`config.mk`:
```
export PLATFORM = asap7
export DESIGN_NAME = conv_layer_sequencer_flat
export DESIGN_NICKNAME = d
export VERILOG_FILES = /design/src/rtl/cnn_pkg.sv /design/src/rtl/conv_layer_sequencer_if.sv /design/src/rtl/nest_counter.sv /design/src/rtl/conv_layer_sequencer.sv /design/src/flat_wrapper.sv
export SDC_FILE = /design/constraint.sdc
export NUM_CORES = 1
export LEC_CHECK = 0
export ABC_AREA = 0
export BUFFER_PORTS_ARGS = -buffer_cell BUFx2_ASAP7_75t_R
export CAP_MARGIN = 20
export CORE_MARGIN = 2
export CORE_UTILIZATION = 30
export CORNER = BC
export DETAILED_ROUTE_END_ITERATION = 10
export MAX_ROUTING_LAYER = M5
export REMOVE_ABC_BUFFERS = 1
export SLEW_MARGIN = 10
export SYNTH_ARGS = -nofsm -noshare
export SYNTH_HDL_FRONTEND = slang
export SYNTH_SLANG_ARGS = --single-unit
```
`constraint.sdc`:
```
# times in ps, capacitances in fF
create_clock -name clk -period 800 [get_ports clk]
set_clock_uncertainty 5 [all_clocks]
set_input_delay 120 -clock clk [delete_from_list [all_inputs] [get_ports clk]]
set_output_delay 120 -clock clk [all_outputs]
set_load 0.5 [all_outputs]
```
`src/rtl/cnn_pkg.sv`:
```
// Shared definitions for the CNN control path: output-size helper,
// sequencer state encoding and counter sizing.
package cnn_pkg;

  // Layer sequencer states.
  typedef enum logic [1:0] {
    IDLE,
    RUN,
    DRAIN,
    DONE
  } seq_state_e;

  // Spatial output size of a valid, stride-1 convolution.
  function automatic int OUTPUT_SIZE(input int in_size, input int k_size);
    return in_size - k_size + 1;
  endfunction

  // Bits needed to hold a counter value in 0..max_val (at least one bit).
  function automatic int cnt_bits(input int max_val);
    return (max_val < 1) ? 1 : $clog2(max_val + 1);
  endfunction

endpackage

```
`src/rtl/conv_layer_sequencer_if.sv`:
```
// Control/strobe bundle between the NN controller, the layer sequencer
// and the conv datapath memories.
interface conv_layer_sequencer_if #(
  parameter int ADDR_BITS = 16
);

  logic                 start;
  logic                 stall;
  logic                 busy;
  logic                 done;
  logic [ADDR_BITS-1:0] in_addr;
  logic [ADDR_BITS-1:0] w_addr;
  logic [ADDR_BITS-1:0] b_addr;
  logic                 mac_valid;
  logic                 mac_first;
  logic                 mac_last;
  logic [ADDR_BITS-1:0] out_addr;

  // Sequencer side: takes start/stall, drives addresses and strobes.
  modport master (
    input  start, stall,
    output busy, done, in_addr, w_addr, b_addr,
           mac_valid, mac_first, mac_last, out_addr
  );

  // Controller/datapath side.
  modport slave (
    output start, stall,
    input  busy, done, in_addr, w_addr, b_addr,
           mac_valid, mac_first, mac_last, out_addr
  );

endinterface

```
`src/rtl/nest_counter.sv`:
```
// Wrap counter for one level of a loop nest. Counts 0..MAX while enabled,
// wraps to 0, and raises carry on the enabled cycle that wraps so the next
// outer level can be chained on it.
module nest_counter #(
  parameter int MAX   = 1,
  parameter int WIDTH = 1
) (
  input  logic             clk,
  input  logic             rst_n,
  input  logic             clr,
  input  logic             en,
  output logic [WIDTH-1:0] count,
  output logic [WIDTH-1:0] count_nxt,
  output logic             carry
);

  localparam logic [WIDTH-1:0] MAX_V = WIDTH'(MAX);

  assign carry = en && (count == MAX_V);

  // Next count: clear beats enable; a carry wraps back to zero.
  always_comb begin
    // NOTE: assigning a default first keeps every path driven, so no latch is inferred.
    count_nxt = count;
    if (clr) begin
      count_nxt = '0;
    end else if (carry) begin
      count_nxt = '0;
    end else if (en) begin
      count_nxt = count + WIDTH'(1);
    end
  end

  // Count register.
  always_ff @(posedge clk or negedge rst_n) begin
    // NOTE: non-blocking assignment so every flop samples pre-edge values.
    if (!rst_n) begin
      count <= '0;
    end else begin
      count <= count_nxt;
    end
  end

endmodule

```
`src/rtl/conv_layer_sequencer.sv`:
```
// Time-multiplexed single-MAC schedule for one conv layer. Walks
// r, c, f, ky, kx, d (outermost first), presents input/weight/bias read
// addresses, and one cycle later (matching the memory read latency) emits
// the MAC strobes and the output write address for the term just read.
module conv_layer_sequencer
  import cnn_pkg::*;
#(
  parameter int INPUT_HEIGHT   = 4,
  parameter int INPUT_WIDTH    = 4,
  parameter int INPUT_DEPTH    = 1,
  parameter int KERNEL_HEIGHT  = 3,
  parameter int KERNEL_WIDTH   = 3,
  parameter int FILTERS_NUMBER = 2,
  parameter int ADDR_BITS      = 16
) (
  input logic                    clk,
  input logic                    rst_n,
  conv_layer_sequencer_if.master bus
);

  localparam int OH = OUTPUT_SIZE(INPUT_HEIGHT, KERNEL_HEIGHT);
  localparam int OW = OUTPUT_SIZE(INPUT_WIDTH, KERNEL_WIDTH);

  // Largest address each output can take.
  localparam longint IN_MAX  = longint'(INPUT_HEIGHT) * INPUT_WIDTH * INPUT_DEPTH - 1;
  localparam longint W_MAX   = longint'(FILTERS_NUMBER) * KERNEL_HEIGHT * KERNEL_WIDTH
                               * INPUT_DEPTH - 1;
  localparam longint OUT_MAX = longint'(OH) * OW * FILTERS_NUMBER - 1;
  localparam longint B_MAX   = longint'(FILTERS_NUMBER) - 1;
  localparam longint A_LIMIT = (longint'(1) << ADDR_BITS) - 1;

  if (ADDR_BITS < 1 || ADDR_BITS > 32) begin : g_bad_addr_bits
    $error("conv_layer_sequencer: ADDR_BITS must be in 1..32");
  end
  if (OH < 1 || OW < 1 || INPUT_DEPTH < 1 || FILTERS_NUMBER < 1) begin : g_bad_shape
    $error("conv_layer_sequencer: kernel larger than input or empty dimension");
  end
  if (IN_MAX > A_LIMIT || W_MAX > A_LIMIT || OUT_MAX > A_LIMIT || B_MAX > A_LIMIT)
  begin : g_addr_overflow
    $error("conv_layer_sequencer: an address maximum does not fit in ADDR_BITS");
  end

  localparam int RW = cnt_bits(OH - 1);
  localparam int CW = cnt_bits(OW - 1);
  localparam int FW = cnt_bits(FILTERS_NUMBER - 1);
  localparam int YW = cnt_bits(KERNEL_HEIGHT - 1);
  localparam int XW = cnt_bits(KERNEL_WIDTH - 1);
  localparam int DW = cnt_bits(INPUT_DEPTH - 1);

  seq_state_e state_q, next_state;

  logic start_layer;
  logic fire;
  logic load_addr;

  logic [RW-1:0] r_q, r_nxt;
  logic [CW-1:0] c_q, c_nxt;
  logic [FW-1:0] f_q, f_nxt;
  logic [YW-1:0] y_q, y_nxt;
  logic [XW-1:0] x_q, x_nxt;
  logic [DW-1:0] d_q, d_nxt;
  logic          r_co, c_co, f_co, y_co, x_co, d_co;

  logic [ADDR_BITS-1:0] in_addr_d, w_addr_d, b_addr_d, out_addr_d;
  logic [ADDR_BITS-1:0] in_addr_q, w_addr_q, b_addr_q, out_addr_q;
  logic                 busy_q, done_q;
  logic                 mac_valid_q, mac_first_q, mac_last_q;

  assign start_layer = (state_q == IDLE) && bus.start;
  assign fire        = (state_q == RUN) && !bus.stall;

  // The final fire leaves the addresses on the last term so that an idle
  // sequencer still shows where it finished.
  assign load_addr   = start_layer || (fire && !r_co);

  // Loop nest, innermost (d) first; each level steps on the carry of the one inside.
  nest_counter #(.MAX(INPUT_DEPTH - 1), .WIDTH(DW)) u_cnt_d (
    .clk(clk), .rst_n(rst_n), .clr(start_layer), .en(fire),
    .count(d_q), .count_nxt(d_nxt), .carry(d_co)
  );
  nest_counter #(.MAX(KERNEL_WIDTH - 1), .WIDTH(XW)) u_cnt_x (
    .clk(clk), .rst_n(rst_n), .clr(start_layer), .en(d_co),
    .count(x_q), .count_nxt(x_nxt), .carry(x_co)
  );
  nest_counter #(.MAX(KERNEL_HEIGHT - 1), .WIDTH(YW)) u_cnt_y (
    .clk(clk), .rst_n(rst_n), .clr(start_layer), .en(x_co),
    .count(y_q), .count_nxt(y_nxt), .carry(y_co)
  );
  nest_counter #(.MAX(FILTERS_NUMBER - 1), .WIDTH(FW)) u_cnt_f (
    .clk(clk), .rst_n(rst_n), .clr(start_layer), .en(y_co),
    .count(f_q), .count_nxt(f_nxt), .carry(f_co)
  );
  nest_counter #(.MAX(OW - 1), .WIDTH(CW)) u_cnt_c (
    .clk(clk), .rst_n(rst_n), .clr(start_layer), .en(f_co),
    .count(c_q), .count_nxt(c_nxt), .carry(c_co)
  );
  nest_counter #(.MAX(OH - 1), .WIDTH(RW)) u_cnt_r (
    .clk(clk), .rst_n(rst_n), .clr(start_layer), .en(c_co),
    .count(r_q), .count_nxt(r_nxt), .carry(r_co)
  );

  // Read addresses for the index the counters move to; output address for
  // the index being fired now. Truncation to ADDR_BITS is intentional.
  assign in_addr_d = ADDR_BITS'(((32'(r_nxt) + 32'(y_nxt)) * 32'(INPUT_WIDTH)
                                 + 32'(c_nxt) + 32'(x_nxt)) * 32'(INPUT_DEPTH)
                                + 32'(d_nxt));
  assign w_addr_d  = ADDR_BITS'(((32'(f_nxt) * 32'(KERNEL_HEIGHT) + 32'(y_nxt))
                                 * 32'(KERNEL_WIDTH) + 32'(x_nxt)) * 32'(INPUT_DEPTH)
                                + 32'(d_nxt));
  assign b_addr_d  = ADDR_BITS'(32'(f_nxt));
  assign out_addr_d = ADDR_BITS'((32'(r_q) * 32'(OW) + 32'(c_q)) * 32'(FILTERS_NUMBER)
                                 + 32'(f_q));

  // State register.
  always_ff @(posedge clk or negedge rst_n) begin
    if (!rst_n) begin
      state_q <= IDLE;
    end else begin
      state_q <= next_state;
    end
  end

  // Next-state logic; start outside IDLE and stall outside RUN are ignored.
  always_comb begin
    next_state = state_q;
    unique case (state_q)
      IDLE:    if (bus.start) next_state = RUN;
      RUN:     if (fire && r_co) next_state = DRAIN;
      DRAIN:   next_state = DONE;
      DONE:    next_state = IDLE;
      default: next_state = IDLE;
    endcase
  end

  // Registered status: busy through RUN and DRAIN, done for the DONE cycle.
  always_ff @(posedge clk or negedge rst_n) begin
    if (!rst_n) begin
      busy_q <= 1'b0;
      done_q <= 1'b0;
    end else begin
      busy_q <= (next_state == RUN) || (next_state == DRAIN);
      done_q <= (next_state == DONE);
    end
  end

  // Read-address registers; they hold across stalls so the memory re-reads.
  always_ff @(posedge clk or negedge rst_n) begin
    if (!rst_n) begin
      in_addr_q <= '0;
      w_addr_q  <= '0;
      b_addr_q  <= '0;
    end else if (load_addr) begin
      in_addr_q <= in_addr_d;
      w_addr_q  <= w_addr_d;
      b_addr_q  <= b_addr_d;
    end
  end

  // One-stage strobe pipeline aligned to the memory read latency.
  always_ff @(posedge clk or negedge rst_n) begin
    if (!rst_n) begin
      mac_valid_q <= 1'b0;
      mac_first_q <= 1'b0;
      mac_last_q  <= 1'b0;
      out_addr_q  <= '0;
    end else begin
      mac_valid_q <= fire;
      mac_first_q <= fire && (d_q == '0) && (x_q == '0) && (y_q == '0);
      mac_last_q  <= y_co;
      if (fire) begin
        out_addr_q <= out_addr_d;
      end
    end
  end

  assign bus.busy      = busy_q;
  assign bus.done      = done_q;
  assign bus.in_addr   = in_addr_q;
  assign bus.w_addr    = w_addr_q;
  assign bus.b_addr    = b_addr_q;
  assign bus.mac_valid = mac_valid_q;
  assign bus.mac_first = mac_first_q;
  assign bus.mac_last  = mac_last_q;
  assign bus.out_addr  = out_addr_q;

endmodule
```
`src/flat_wrapper.sv`:
```
// flat-port wrapper written by rule: the top's interface ports become plain ports
module conv_layer_sequencer_flat import cnn_pkg::*;
#(
  parameter int INPUT_HEIGHT   = 4,
  parameter int INPUT_WIDTH    = 4,
  parameter int INPUT_DEPTH    = 1,
  parameter int KERNEL_HEIGHT  = 3,
  parameter int KERNEL_WIDTH   = 3,
  parameter int FILTERS_NUMBER = 2,
  parameter int ADDR_BITS      = 16
)
  (clk, rst_n, bus_start, bus_stall, bus_busy, bus_done, bus_in_addr, bus_w_addr, bus_b_addr, bus_mac_valid, bus_mac_first, bus_mac_last, bus_out_addr);
  conv_layer_sequencer_if #(.ADDR_BITS(ADDR_BITS)) bus_i ();
  input logic clk;
  input logic rst_n;
  input wire logic [$bits(bus_i.start)-1:0] bus_start;
  input wire logic [$bits(bus_i.stall)-1:0] bus_stall;
  output wire logic [$bits(bus_i.busy)-1:0] bus_busy;
  output wire logic [$bits(bus_i.done)-1:0] bus_done;
  output wire logic [$bits(bus_i.in_addr)-1:0] bus_in_addr;
  output wire logic [$bits(bus_i.w_addr)-1:0] bus_w_addr;
  output wire logic [$bits(bus_i.b_addr)-1:0] bus_b_addr;
  output wire logic [$bits(bus_i.mac_valid)-1:0] bus_mac_valid;
  output wire logic [$bits(bus_i.mac_first)-1:0] bus_mac_first;
  output wire logic [$bits(bus_i.mac_last)-1:0] bus_mac_last;
  output wire logic [$bits(bus_i.out_addr)-1:0] bus_out_addr;
  assign bus_i.start = bus_start;
  assign bus_i.stall = bus_stall;
  assign bus_busy = bus_i.busy;
  assign bus_done = bus_i.done;
  assign bus_in_addr = bus_i.in_addr;
  assign bus_w_addr = bus_i.w_addr;
  assign bus_b_addr = bus_i.b_addr;
  assign bus_mac_valid = bus_i.mac_valid;
  assign bus_mac_first = bus_i.mac_first;
  assign bus_mac_last = bus_i.mac_last;
  assign bus_out_addr = bus_i.out_addr;
  conv_layer_sequencer #(.INPUT_HEIGHT(INPUT_HEIGHT), .INPUT_WIDTH(INPUT_WIDTH), .INPUT_DEPTH(INPUT_DEPTH), .KERNEL_HEIGHT(KERNEL_HEIGHT), .KERNEL_WIDTH(KERNEL_WIDTH), .FILTERS_NUMBER(FILTERS_NUMBER), .ADDR_BITS(ADDR_BITS)) u_core (.clk(clk), .rst_n(rst_n), .bus(bus_i));
endmodule
```
==> results of run 1 <==
## per-stage QoR
stage          setup WS, ps  area, sq um  utilization, %  instances  power, uW
6_report                410         33.1            34.5        355        248
5_1_grt                 404         33.1            34.5        355        259
4_1_cts                 412         33.1            34.5        355        251
3_5_place_dp            373         32.2            33.6        347        205
3_3_place_gp            375         32.2            33.6        347        204
2_1_floorplan           398         28.5               -        253        182
## power by group
part / total, uW / internal (uW) / switching (uW)
sequential: 75.7 / 63.2 / 12.5
combinational: 126 / 70.2 / 56.3
clock: 46.1 / 26.7 / 19.4
## final timing paths
check                                            from               endpoint  depth (start not counted)  slack [ps]
max in group asynchronous                       rst_n   u_core.u_cnt_f.count                          1         676
worst min-delay path            u_core.bus.in_addr[1]  u_core.bus.in_addr[1]                          2          42
min in group asynchronous                       rst_n  u_core.bus.in_addr[2]                          1          89
worst min register to register  u_core.bus.in_addr[1]  u_core.bus.in_addr[1]                          2          42
worst max-delay path                        bus_stall   u_core.bus.w_addr[3]                         12         410
worst max register to register      u_core.state_q[0]   u_core.bus.w_addr[3]                         11         436
## critical path, stage by stage
cell     delay (ps)
BUFx2            14
OR2x6            20
OR4x2            37
OR3x4            35
OA211x2          26
INVx1             6
OA211x2          22
FAx1             43
OR2x2            28
FAx1             21
XOR2x1           20
AO21x1           15
## final cells by class
| cell class | instances | area, sq um | area share [%] |
|---|---|---|---|
| inverter | 35 | 1.66 | 5.02 |
| tap | 72 | 2.10 | 6.34 |
| timing repair buffer | 22 | 1.60 | 4.84 |
| clock buffer | 8 | 0.904 | 2.73 |
| sequential | 29 | 11.0 | 33.2 |
| tie | 79 | 3.46 | 10.4 |
| multi-input combinational | 110 | 12.4 | 37.5 |
## layer usage
metal  up-vias  wire length (um)
M7           -                 0
M5           0                41
M4          42                72
M6           0                 0
M3         124               265
M2        1021               237
M1         700                 -
## layout by cell type (no fill, tap or decap), types with 3 or more instances in the layout
cell type	n
XNOR2x2	5
NOR2x1	4
OA21x2	11
OA211x2	4
AO21x1	10
DFFASRHQNx1	29
OR2x2	3
AND3x1	7
AO32x1	3
OR3x4	5
OR3x1	6
AND4x1	3
AND2x2	12
TIEHIx1	29
FAx1	4
INVx1	33
TIELOx1	50
NAND2x1	9
BUFx2	28
## kinds of logic (layout without fill, tap and decap cells)
family	count (synthesis)	after routing	synth area share (%)
buf+inv	94	65	21.4
other cells	2	79	0.293
compound gates	36	36	13.3
simple gates	57	57	18.5
flops	29	29	36.8
fa+ha+maj	6	6	3.61
xor+xnor	11	11	6.09
## state kept, by name, indices dropped and copies added (netlist names)
signal / count
u_core.bus.b_addr: 1
u_core.bus.busy: 1
u_core.bus.done: 1
u_core.bus.in_addr: 5
u_core.bus.mac_first: 1
u_core.bus.mac_last: 1
u_core.bus.mac_valid: 1
u_core.bus.out_addr: 3
u_core.bus.w_addr: 5
u_core.state_q: 2
u_core.u_cnt_c.count: 1
u_core.u_cnt_d.count: 1
u_core.u_cnt_f.count: 1
u_core.u_cnt_r.count: 1
u_core.u_cnt_x.count: 2
u_core.u_cnt_y.count: 2
==> metrics.md, run 1 <==
| Metric | Value |
|---|---|
| Ant. Diodes | `0` |
| Worst-margin pin slew | `98.1 ps` |
| #FFs+latches synth | `29` |
| Top Usage Layer GRT | `M2` |
| PD cells | `7490 mW/mm^2` |
| Ranking of synthesized cells by area | `DFFASRHQNx1 (37%), BUFx2 (13%), INVx1 (4.8%)` |
| M4 Use GR | `under 10%` |
| DIE HEIGHT | `14.0 um` |
| CTS buffer count | `5` |
| Grt ovf | `0` |
| Max Clk Rate | `2.56 GHz` |
| CTS tree | `built` |
| CP arrival | `408 ps` |
| DRT Pass-1 Iters | `4` |
| Vias in the first global route | `1776` |
| Status | `completed` |
| Synth warn | `1` |
| Crit. End Element | `flop` |
| Final ANT Viol Nets | `0` |
| Area Overhead vs Synth | `10.8%` |
| Fin Setup TNS | `0 ps` |
| Final period utilization | `48.8%` |
| DR WL/cell | `1.74 um` |
| Max_slew headroom | `69.3%` |
| Seq/Total Area, Yosys | `between 30% and 40%` |
| Post-route DRC violation count | `0` |
| Clock Tree Buf Depth | `2` |
| Via Count | `~1900` |
| Reg clk slew, reported paths | `22 ps` |
| Starting density of the core | `31.1%` |
| Post-cts sizing count | `0` |
| M2 Use GR | `8.26%` |
| GRT Overall Usage | `4.97%` |
| Most frequent cells after synthesis | `BUFx2 (53), INVx1 (33), DFFASRHQNx1 (29)` |
| Largest net degree at the start of global routing | `30` |
| First-pass GRT wire length | `958 um` |
| Peak VDD IR | `between 1500 and 2000 uV` |
| Clk root buf | `BUFx2` |
| Post-cts hold buffer count | `0` |
| IO Pins | `73` |
| RSZ-0062 raised after global routing | `no` |
| Worst-Skew Late Latency | `37 ps` |
| Site Rows | `36` |
| Slew Limit Fails | `0` |
| IO buf count | `22` |
| Type of the most critical hold path | `reg2reg` |
| DPL Wire Length | `slightly above 500 um` |
| Total core area | `between 90 and 100 sq um` |
| Post-synth top flop | `DFFASRHQNx1` |
| Yosys cell types | `42` |
| Fillers | `508` |
| Vias per inst | `5.32` |
| Nets | `290` |
| Post-Route WL | `617 um` |
| Critical Path Start Type | `input port` |
| CP required | `818 ps` |
| Gpl congestion | `0.602` |
| Mapped Cells | `235` |
| Pleak | `0.0165 uW` |
| Post-CTS Setup Repair Bufs | `0` |
| GR M3 Demand/Resource | `between 6 and 7%` |
| Crit path kind | `in2reg` |
| Hold WS | `41.6 ps` |
| Setup-failing EPs final | `0` |
| Post-Syn Area per Cell | `around 0.13 sq um` |
| Mapped cell area | `29.9 sq um` |
| Max cap viols | `0` |
| Num Clock Sinks | `29` |
| Crit Path Max Fanout | `5` |
| Dominant cell by count in the synthesized netlist | `BUFx2` |
| Die Span X | `14.0 um` |
| Fin. Hold Viols | `0` |
| Share of synthesized flip-flops with an asynchronous set or reset | `100%` |
| H-tree depth | `2` |
| Share of layout cells above drive strength 1 | `30.4%` |
| Die ar. | `just under 200 sq um` |
| Drt initial violations | `67` |
| Area leader, netlist | `DFFASRHQNx1` |
| Min Tclk post-route | `390 ps` |
| Synth top area share | `36.8%` |
No activity file was read; power rests on OpenSTA's default activity.
==> run 2: changes to the inputs <==
==> constraint.sdc (replaced) <==
# times in ps, capacitances in fF
create_clock -name clk -period 400 [get_ports clk]
set_clock_uncertainty 5 [all_clocks]
set_input_delay 60 -clock clk [delete_from_list [all_inputs] [get_ports clk]]
set_output_delay 60 -clock clk [all_outputs]
set_load 0.5 [all_outputs]
==> metrics.md, run 2 (synthesized netlist as in run 1, its figures left out) <==
| Metric | Value |
|---|---|
| Status | `completed (unchanged)` |
| DR WL M4 | `70 um (was 72 um)` |
| Largest net degree at the start of global routing | `30 (unchanged)` |
| Die ar. | `196 sq um (unchanged)` |
| Dpl ws | `32.9 ps (was 373 ps)` |
| DIE HEIGHT | `14.0 um (unchanged)` |
| Most frequent cells in the layout | `TIELOx1 (50), INVx1 (33), DFFASRHQNx1 (29), TIEHIx1 (29), BUFx2 (28) (unchanged)` |
| Reg clk slew, reported paths | `22 ps (about the same)` |
| CP peak stage delay | `57 ps (was 43 ps)` |
| Setup-failing EPs final | `0 (unchanged)` |
| DRT Pass-1 Iters | `4 (unchanged)` |
| Max Clk Rate | `2.83 GHz` |
| Min Tclk post-route | `354 ps` |
| GRT Overall Usage | `4.98% (was 4.97%)` |
| Post-Route WL | `611 um (was 617 um)` |
| First-pass GRT wire length | `966 um (was 958 um)` |
| Fin. Hold Viols | `0 (unchanged)` |
| Final ANT Viol Nets | `0 (unchanged)` |
| RSZ-0062 raised after global routing | `no (unchanged)` |
| IO Pins | `73 (unchanged)` |
| IO buf count | `22 (unchanged)` |
| Grt ovf | `0 (unchanged)` |
| CTS buffer count | `5 (unchanged)` |
| Critical Path Start Type | `flop (was input port)` |
| Peak VDD IR | `3490 uV (was 1630 uV)` |
| DRT M2 WL | `236 um (was 237 um)` |
| Worst-Skew Late Latency | `37 ps (about the same)` |
| Drt initial violations | `72 (was 67)` |
| CP arrival | `374 ps (was 408 ps)` |
| CTS tree | `built (unchanged)` |
| Post-CTS Setup Repair Bufs | `0 (unchanged)` |
| Post-cts hold buffer count | `0 (unchanged)` |
| Crit path max-delay family | `simple AND/OR/NAND/NOR gates (unchanged)` |
| FF-to-FF setup slack | `46 ps (was 436 ps)` |
| Via Count | `1860 (was 1887)` |
| Total core area | `96.1 sq um (unchanged)` |
| Starting density of the core | `31.1% (unchanged)` |
| Crit Path Max Fanout | `6 (was 5)` |
| Dpl cell area | `32.5 sq um (was 32.2 sq um)` |
| Type of the most critical hold path | `in2async (was reg2reg)` |
| Crit. End Element | `flop (unchanged)` |
| Clock Tree Buf Depth | `2 (unchanged)` |
| Share of layout cells above drive strength 1 | `31.1% (was 30.4%)` |
| Nets | `293 (was 290)` |
| Post-cts sizing count | `0 (unchanged)` |
| Min setup slack post-route | `46.4 ps (was 410 ps)` |
| CP required | `420 ps (was 818 ps)` |
| PD cells | `14400 mW/mm^2 (was 7490 mW/mm^2)` |
| Most common cell after layout, fill and taps aside | `TIELOx1 (unchanged)` |
| DPL Wire Length | `505 um (was 504 um)` |
| Die Span X | `14.0 um (unchanged)` |
| H-tree depth | `2 (unchanged)` |
| CP cell instances | `INVx1 > OR4x1 > OR2x2 > XNOR2x2 > AND2x2 > XOR2x2 > FAx1 > OR2x2 > FAx1 > XOR2x1 > AO21x1 (was BUFx2 > OR2x6 > OR4x2 > OR3x4 > OA211x2 > INVx1 > OA211x2 > FAx1 > OR2x2 > FAx1 > XOR2x1 > AO21x1)` |
| Gpl congestion | `0.599 (was 0.602)` |
| Num Clock Sinks | `29 (unchanged)` |
| M3 Wirelength | `256 um (was 265 um)` |
| Ant. Diodes | `0 (unchanged)` |
| Max_slew headroom | `70.2% (was 69.3%)` |
| Clk root buf | `BUFx2 (unchanged)` |
| Area Overhead vs Synth | `11.0% (was 10.8%)` |
| Vias in the first global route | `1818 (was 1776)` |
| Crit path kind | `reg2reg (was in2reg)` |
| CP bufs+invs | `1 (was 2)` |
| Slew Limit Fails | `0 (unchanged)` |
| DR WL/cell | `1.71 um (was 1.74 um)` |
| Post-route DRC violation count | `0 (unchanged)` |
| Final period utilization | `88.4%` |
| Max cap viols | `0 (unchanged)` |
| Site Rows | `36 (unchanged)` |
| Design Area, Final | `33.2 sq um (was 33.1 sq um)` |
| Worst-margin pin slew | `95.4 ps (was 98.1 ps)` |
| Slowest cell on the critical path | `DFFASRHQNx1 (was FAx1)` |
| Pleak | `0.0166 uW (was 0.0165 uW)` |
| Vias per inst | `5.20 (was 5.32)` |
| Fin Setup TNS | `0 ps (unchanged)` |
==> run 2: cell types whose count changed in the layout (fill, tap and decap cells not counted) <==
cell / previous run / this run
BUFx8: 0 / 1
INVx3: 0 / 1
BUFx3: 0 / 3
BUFx12: 2 / 0
==> run 2: layout make-up <==
type,instances,area [sq um]
Tie cell,79,3.46
Tap cell,72,2.10
Fill cell,516,62.9
Clock buffer,7,0.612
Multi-Input combinational cell,110,12.4
Timing Repair Buffer,25,1.87
Sequential cell,29,11.0
Inverter,35,1.66
Clock inverter,1,0.0729
==> run 2: through the flow <==
| step | total power [uW] | util, % | hold WS (ps) | cells |
|---|---|---|---|---|
| 3_5_place_dp | 412 | 33.8 | 41.9 | 350 |
| 4_1_cts | 483 | 34.5 | 31.2 | 358 |
| 5_1_grt | 500 | 34.5 | 28.3 | 358 |
| 2_1_floorplan | 363 | - | 38.1 | 253 |
| 6_report | 478 | 34.5 | 28.9 | 358 |
| 3_3_place_gp | 411 | 33.8 | 41.2 | 350 |
==> run 2: final timing paths <==
path,depth (start not counted),end,from
min in group clk,2,u_core.bus.in_addr[1],u_core.bus.in_addr[1]
min,1,u_core.bus.in_addr[2],rst_n
max in group asynchronous,1,u_core.bus.out_addr[2],rst_n
max,11,u_core.bus.w_addr[3],u_core.u_cnt_y.count[0]
min reg2reg,2,u_core.bus.in_addr[1],u_core.bus.in_addr[1]
max reg2reg,11,u_core.bus.w_addr[3],u_core.u_cnt_y.count[0]
==> run 2: layer usage <==
metal  GRT usage, %  part of all wire [%]
M2             8.24                    39
M3             6.66                    42
M4             2.18                    11
M5             1.80                   7.9
M6                -                     0
M7                -                     0
==> run 2: report_power, final <==
group          switching (uW)  total (uW)  leakage (uW)  internal, uW
clock network            39.0        71.4      0.000462          32.4
logic                     118         261        0.0129           143
registers                19.7         146       0.00317           126
==> run 3: changes to the inputs <==
--- a/config.mk
+++ b/config.mk
@@ -8,13 +8,17 @@
 export ABC_AREA = 0
 export BUFFER_PORTS_ARGS = -buffer_cell BUFx2_ASAP7_75t_R
 export CAP_MARGIN = 20
+export CORE_ASPECT_RATIO = 0.75
 export CORE_MARGIN = 2
 export CORE_UTILIZATION = 30
 export CORNER = BC
+export CTS_CLUSTER_SIZE = 30
 export DETAILED_ROUTE_END_ITERATION = 10
 export MAX_ROUTING_LAYER = M5
 export REMOVE_ABC_BUFFERS = 1
 export SLEW_MARGIN = 10
 export SYNTH_ARGS = -nofsm -noshare
 export SYNTH_HDL_FRONTEND = slang
+export SYNTH_HIERARCHICAL = 1
+export SYNTH_MINIMUM_KEEP_SIZE = 0
 export SYNTH_SLANG_ARGS = --single-unit
==> metrics.md, run 3 <==
| Metric | Value |
|---|---|
| Net Switching | `238 uW (was 177 uW)` |
| Crit. End Element | `flop (unchanged)` |
| DIE HEIGHT | `12.4 um (was 14.0 um)` |
| CTS tree | `built (unchanged)` |
| Type of the most critical hold path | `in2async (unchanged)` |
| M4 Use GR | `2.16% (was 2.18%)` |
| Post-cts hold buffer count | `0 (unchanged)` |
| Site Rows | `30 (was 36)` |
| Synth top area share | `38.9% (was 36.8%)` |
| Max_slew headroom | `68.1% (was 70.2%)` |
| R2R Path Start | `u_core/state_q[0] (was u_core.u_cnt_y.count[0])` |
| Ranking of synthesized cells by area | `DFFASRHQNx1 (39%), BUFx2 (13%), INVx1 (4.3%) (was DFFASRHQNx1 (37%), BUFx2 (13%), INVx1 (4.8%))` |
| Seq/Total Area, Yosys | `38.9% (was 36.8%)` |
| CTS buffer count | `5 (unchanged)` |
| Crit Path Max Fanout | `6 (unchanged)` |
| Area leader, netlist | `DFFASRHQNx1 (unchanged)` |
| Clock group share of total power | `13.3% (was 14.9%)` |
| Area Overhead vs Synth | `11.4% (was 11.0%)` |
| PD cells | `19900 mW/mm^2 (was 14400 mW/mm^2)` |
| Gpl congestion | `0.556 (was 0.599)` |
| M2 Use GR | `7.89% (was 8.24%)` |
| DR WL/cell | `1.61 um (was 1.71 um)` |
| #FFs+latches synth | `29 (unchanged)` |
| IO buf count | `22 (unchanged)` |
| Crit path kind | `reg2reg (unchanged)` |
| Share of synthesized flip-flops with an asynchronous set or reset | `100% (unchanged)` |
| Setup-failing EPs final | `0 (unchanged)` |
| Via Count | `1752 (was 1860)` |
| Peak VDD IR | `7240 uV (was 3490 uV)` |
| CP required | `421 ps (was 420 ps)` |
| Reg clk slew, reported paths | `15 ps (was 22 ps)` |
| Starting density of the core | `31.4% (was 31.1%)` |
| Post-CTS Setup Repair Bufs | `0 (unchanged)` |
| DPL Wire Length | `446 um (was 505 um)` |
| Total core area | `90.1 sq um (was 96.1 sq um)` |
| Share of layout cells above drive strength 1 | `30.0% (was 31.1%)` |
| GRT Overall Usage | `4.65% (was 4.98%)` |
| Design Area, Final | `31.5 sq um (was 33.2 sq um)` |
| Clk root buf | `BUFx4 (was BUFx2)` |
| Fin. Hold Viols | `0 (unchanged)` |
| Num Clock Sinks | `29 (unchanged)` |
| Sw frac | `37.9% (was 36.9%)` |
| Sequential power share | `29.3% (was 30.5%)` |
| Clock Tree Buf Depth | `2 (unchanged)` |
| CP arrival | `393 ps (was 374 ps)` |
| Ant. Diodes | `0 (unchanged)` |
| Worst-Skew Late Latency | `40 ps (was 37 ps)` |
| Post-route DRC violation count | `0 (unchanged)` |
| Grt ovf | `0 (unchanged)` |
| Fin Setup TNS | `0 ps (unchanged)` |
| Yosys cell types | `39 (was 42)` |
| Pleak | `0.0152 uW (was 0.0166 uW)` |
| Top Usage Layer GRT | `M2 (unchanged)` |
| Post-synth top flop | `DFFASRHQNx1 (unchanged)` |
| RSZ-0062 raised after global routing | `no (unchanged)` |
| Max Clk Rate | `2.69 GHz (was 2.83 GHz)` |
| Vias per inst | `5.20 (about the same)` |
| Post-Route WL | `542 um (was 611 um)` |
| Critical Path Start Type | `flop (unchanged)` |
| Most frequent cells in the layout | `TIELOx1 (50), DFFASRHQNx1 (29), TIEHIx1 (29), INVx1 (28), BUFx2 (22) (was TIELOx1 (50), INVx1 (33), DFFASRHQNx1 (29), TIEHIx1 (29), BUFx2 (28))` |
| First-pass GRT wire length | `845 um (was 966 um)` |
| GR M3 Demand/Resource | `5.65% (was 6.66%)` |
| Final ANT Viol Nets | `0 (unchanged)` |
| Fillers | `459 (was 516)` |
| FF-to-FF setup slack | `29 ps (was 46 ps)` |
| DRT Pass-1 Iters | `2 (was 4)` |
| Reg-to-reg endpoint | `u_core/bus.w_addr[3] (was u_core.bus.w_addr[3])` |
| Mapped Cells | `229 (was 235)` |
| Dominant cell by count in the synthesized netlist | `BUFx2 (unchanged)` |
| Mapped cell area | `28.3 sq um (was 29.9 sq um)` |
| Die Span X | `15.2 um (was 14.0 um)` |
| Die ar. | `189 sq um (was 196 sq um)` |
| Drt initial violations | `46 (was 72)` |
| Worst-margin pin slew | `102 ps (was 95.4 ps)` |
| Post-cts sizing count | `0 (unchanged)` |
| Vias in the first global route | `1609 (was 1818)` |
| Max cap viols | `0 (unchanged)` |
| Pint | `389 uW (was 302 uW)` |
| Largest net degree at the start of global routing | `30 (unchanged)` |
| Post-Syn Area per Cell | `0.123 sq um (was 0.127 sq um)` |
| Most frequent cells after synthesis | `BUFx2 (52), DFFASRHQNx1 (29), INVx1 (28) (was BUFx2 (53), INVx1 (33), DFFASRHQNx1 (29))` |
| Min Tclk post-route | `371 ps (was 354 ps)` |
| Nets | `285 (was 293)` |
| Final period utilization | `92.9% (was 88.4%)` |
| Slew Limit Fails | `0 (unchanged)` |
| Dpl cell area | `30.7 sq um (was 32.5 sq um)` |
| Synth warn | `39 (was 1)` |
| Most common cell after layout, fill and taps aside | `TIELOx1 (unchanged)` |
| Worst Reg-to-Reg Cells | `15 (was 11)` |
| IO Pins | `73 (unchanged)` |
| Status | `completed (unchanged)` |
| Share of power burned in combinational logic | `57.4% (was 54.5%)` |
| H-tree depth | `2 (unchanged)` |
==> run 3: worst max-delay path, cell delays in order (launching register included) <==
cell	delay [ps]
DFFASRHQNx1	55
INVx1	18
AND3x1	25
AND2x4	19
AND3x1	22
AND3x1	26
XOR2x1	21
NOR2x2	10
XOR2x2	24
FAx1	26
BUFx3	24
NAND2x1	6
OA211x2	25
OA21x2	17
OA211x2	23
AOI21x1	9
==> run 3: power groups by stage <==
stage	Clock, uW	Sequential [uW]	Combinational, uW
after detailed placement	0	186	361
final	83.5	183	360
after floorplan	0	184	294
after global routing	88.5	186	380
after global placement	0	186	361
after CTS	84.4	184	362
==> run 3: how the worst max path moves through the flow <==
stage / from / endpoint / slack (ps)
2_1_floorplan: bus_stall / u_core/bus.w_addr[3] / 0.6
3_3_place_gp: bus_stall / u_core/bus.w_addr[3] / 27
3_5_place_dp: bus_stall / u_core/bus.w_addr[3] / 23
4_1_cts: u_core/state_q[0] / u_core/bus.w_addr[3] / 30
5_1_grt: u_core/state_q[0] / u_core/bus.w_addr[3] / 19
6_report: u_core/state_q[0] / u_core/bus.w_addr[3] / 29
==> run 3: layer usage <==
layer | wire, um | vias to the layer above
M1 | - | 650
M2 | 213 | 936
M3 | 212 | 115
M4 | 57 | 51
M5 | 58 | 0
M6 | 0 | 0
M7 | 0 | -
==> run 3: stage by stage <==
step	hold slack [ps]	power, uW	utilization, %	worst slack, ps	instances
2_1_floorplan	31.9	478	-	0.638	244
3_3_place_gp	33.6	547	34.1	26.9	331
3_5_place_dp	33.6	548	34.1	23.3	331
4_1_cts	31.4	631	34.9	29.8	337
5_1_grt	30.8	654	34.9	18.7	337
6_report	28.8	627	34.9	28.6	337
==> run 3: cell families after synthesis <==
kind of cell	count (synthesis)	synth area share (%)
AND/OR/NAND/NOR	49	16.6
other	8	1.24
AO/OA/AOI/OAI	36	12.8
flip-flops	29	38.9
adder cells (fa/ha/maj)	3	2.17
XOR/XNOR	9	5.37
buffers and inverters	95	22.9
==> run 3: final cells by class <==
class	count	area (sq um)	area share (%)
tie	79	3.46	11.0
inverter	39	2.03	6.44
tap	60	1.75	5.56
clock buffer	6	0.744	2.36
sequential	29	11.0	34.9
timing repair buffer	27	2.04	6.49
multi-input combinational	97	10.5	33.2
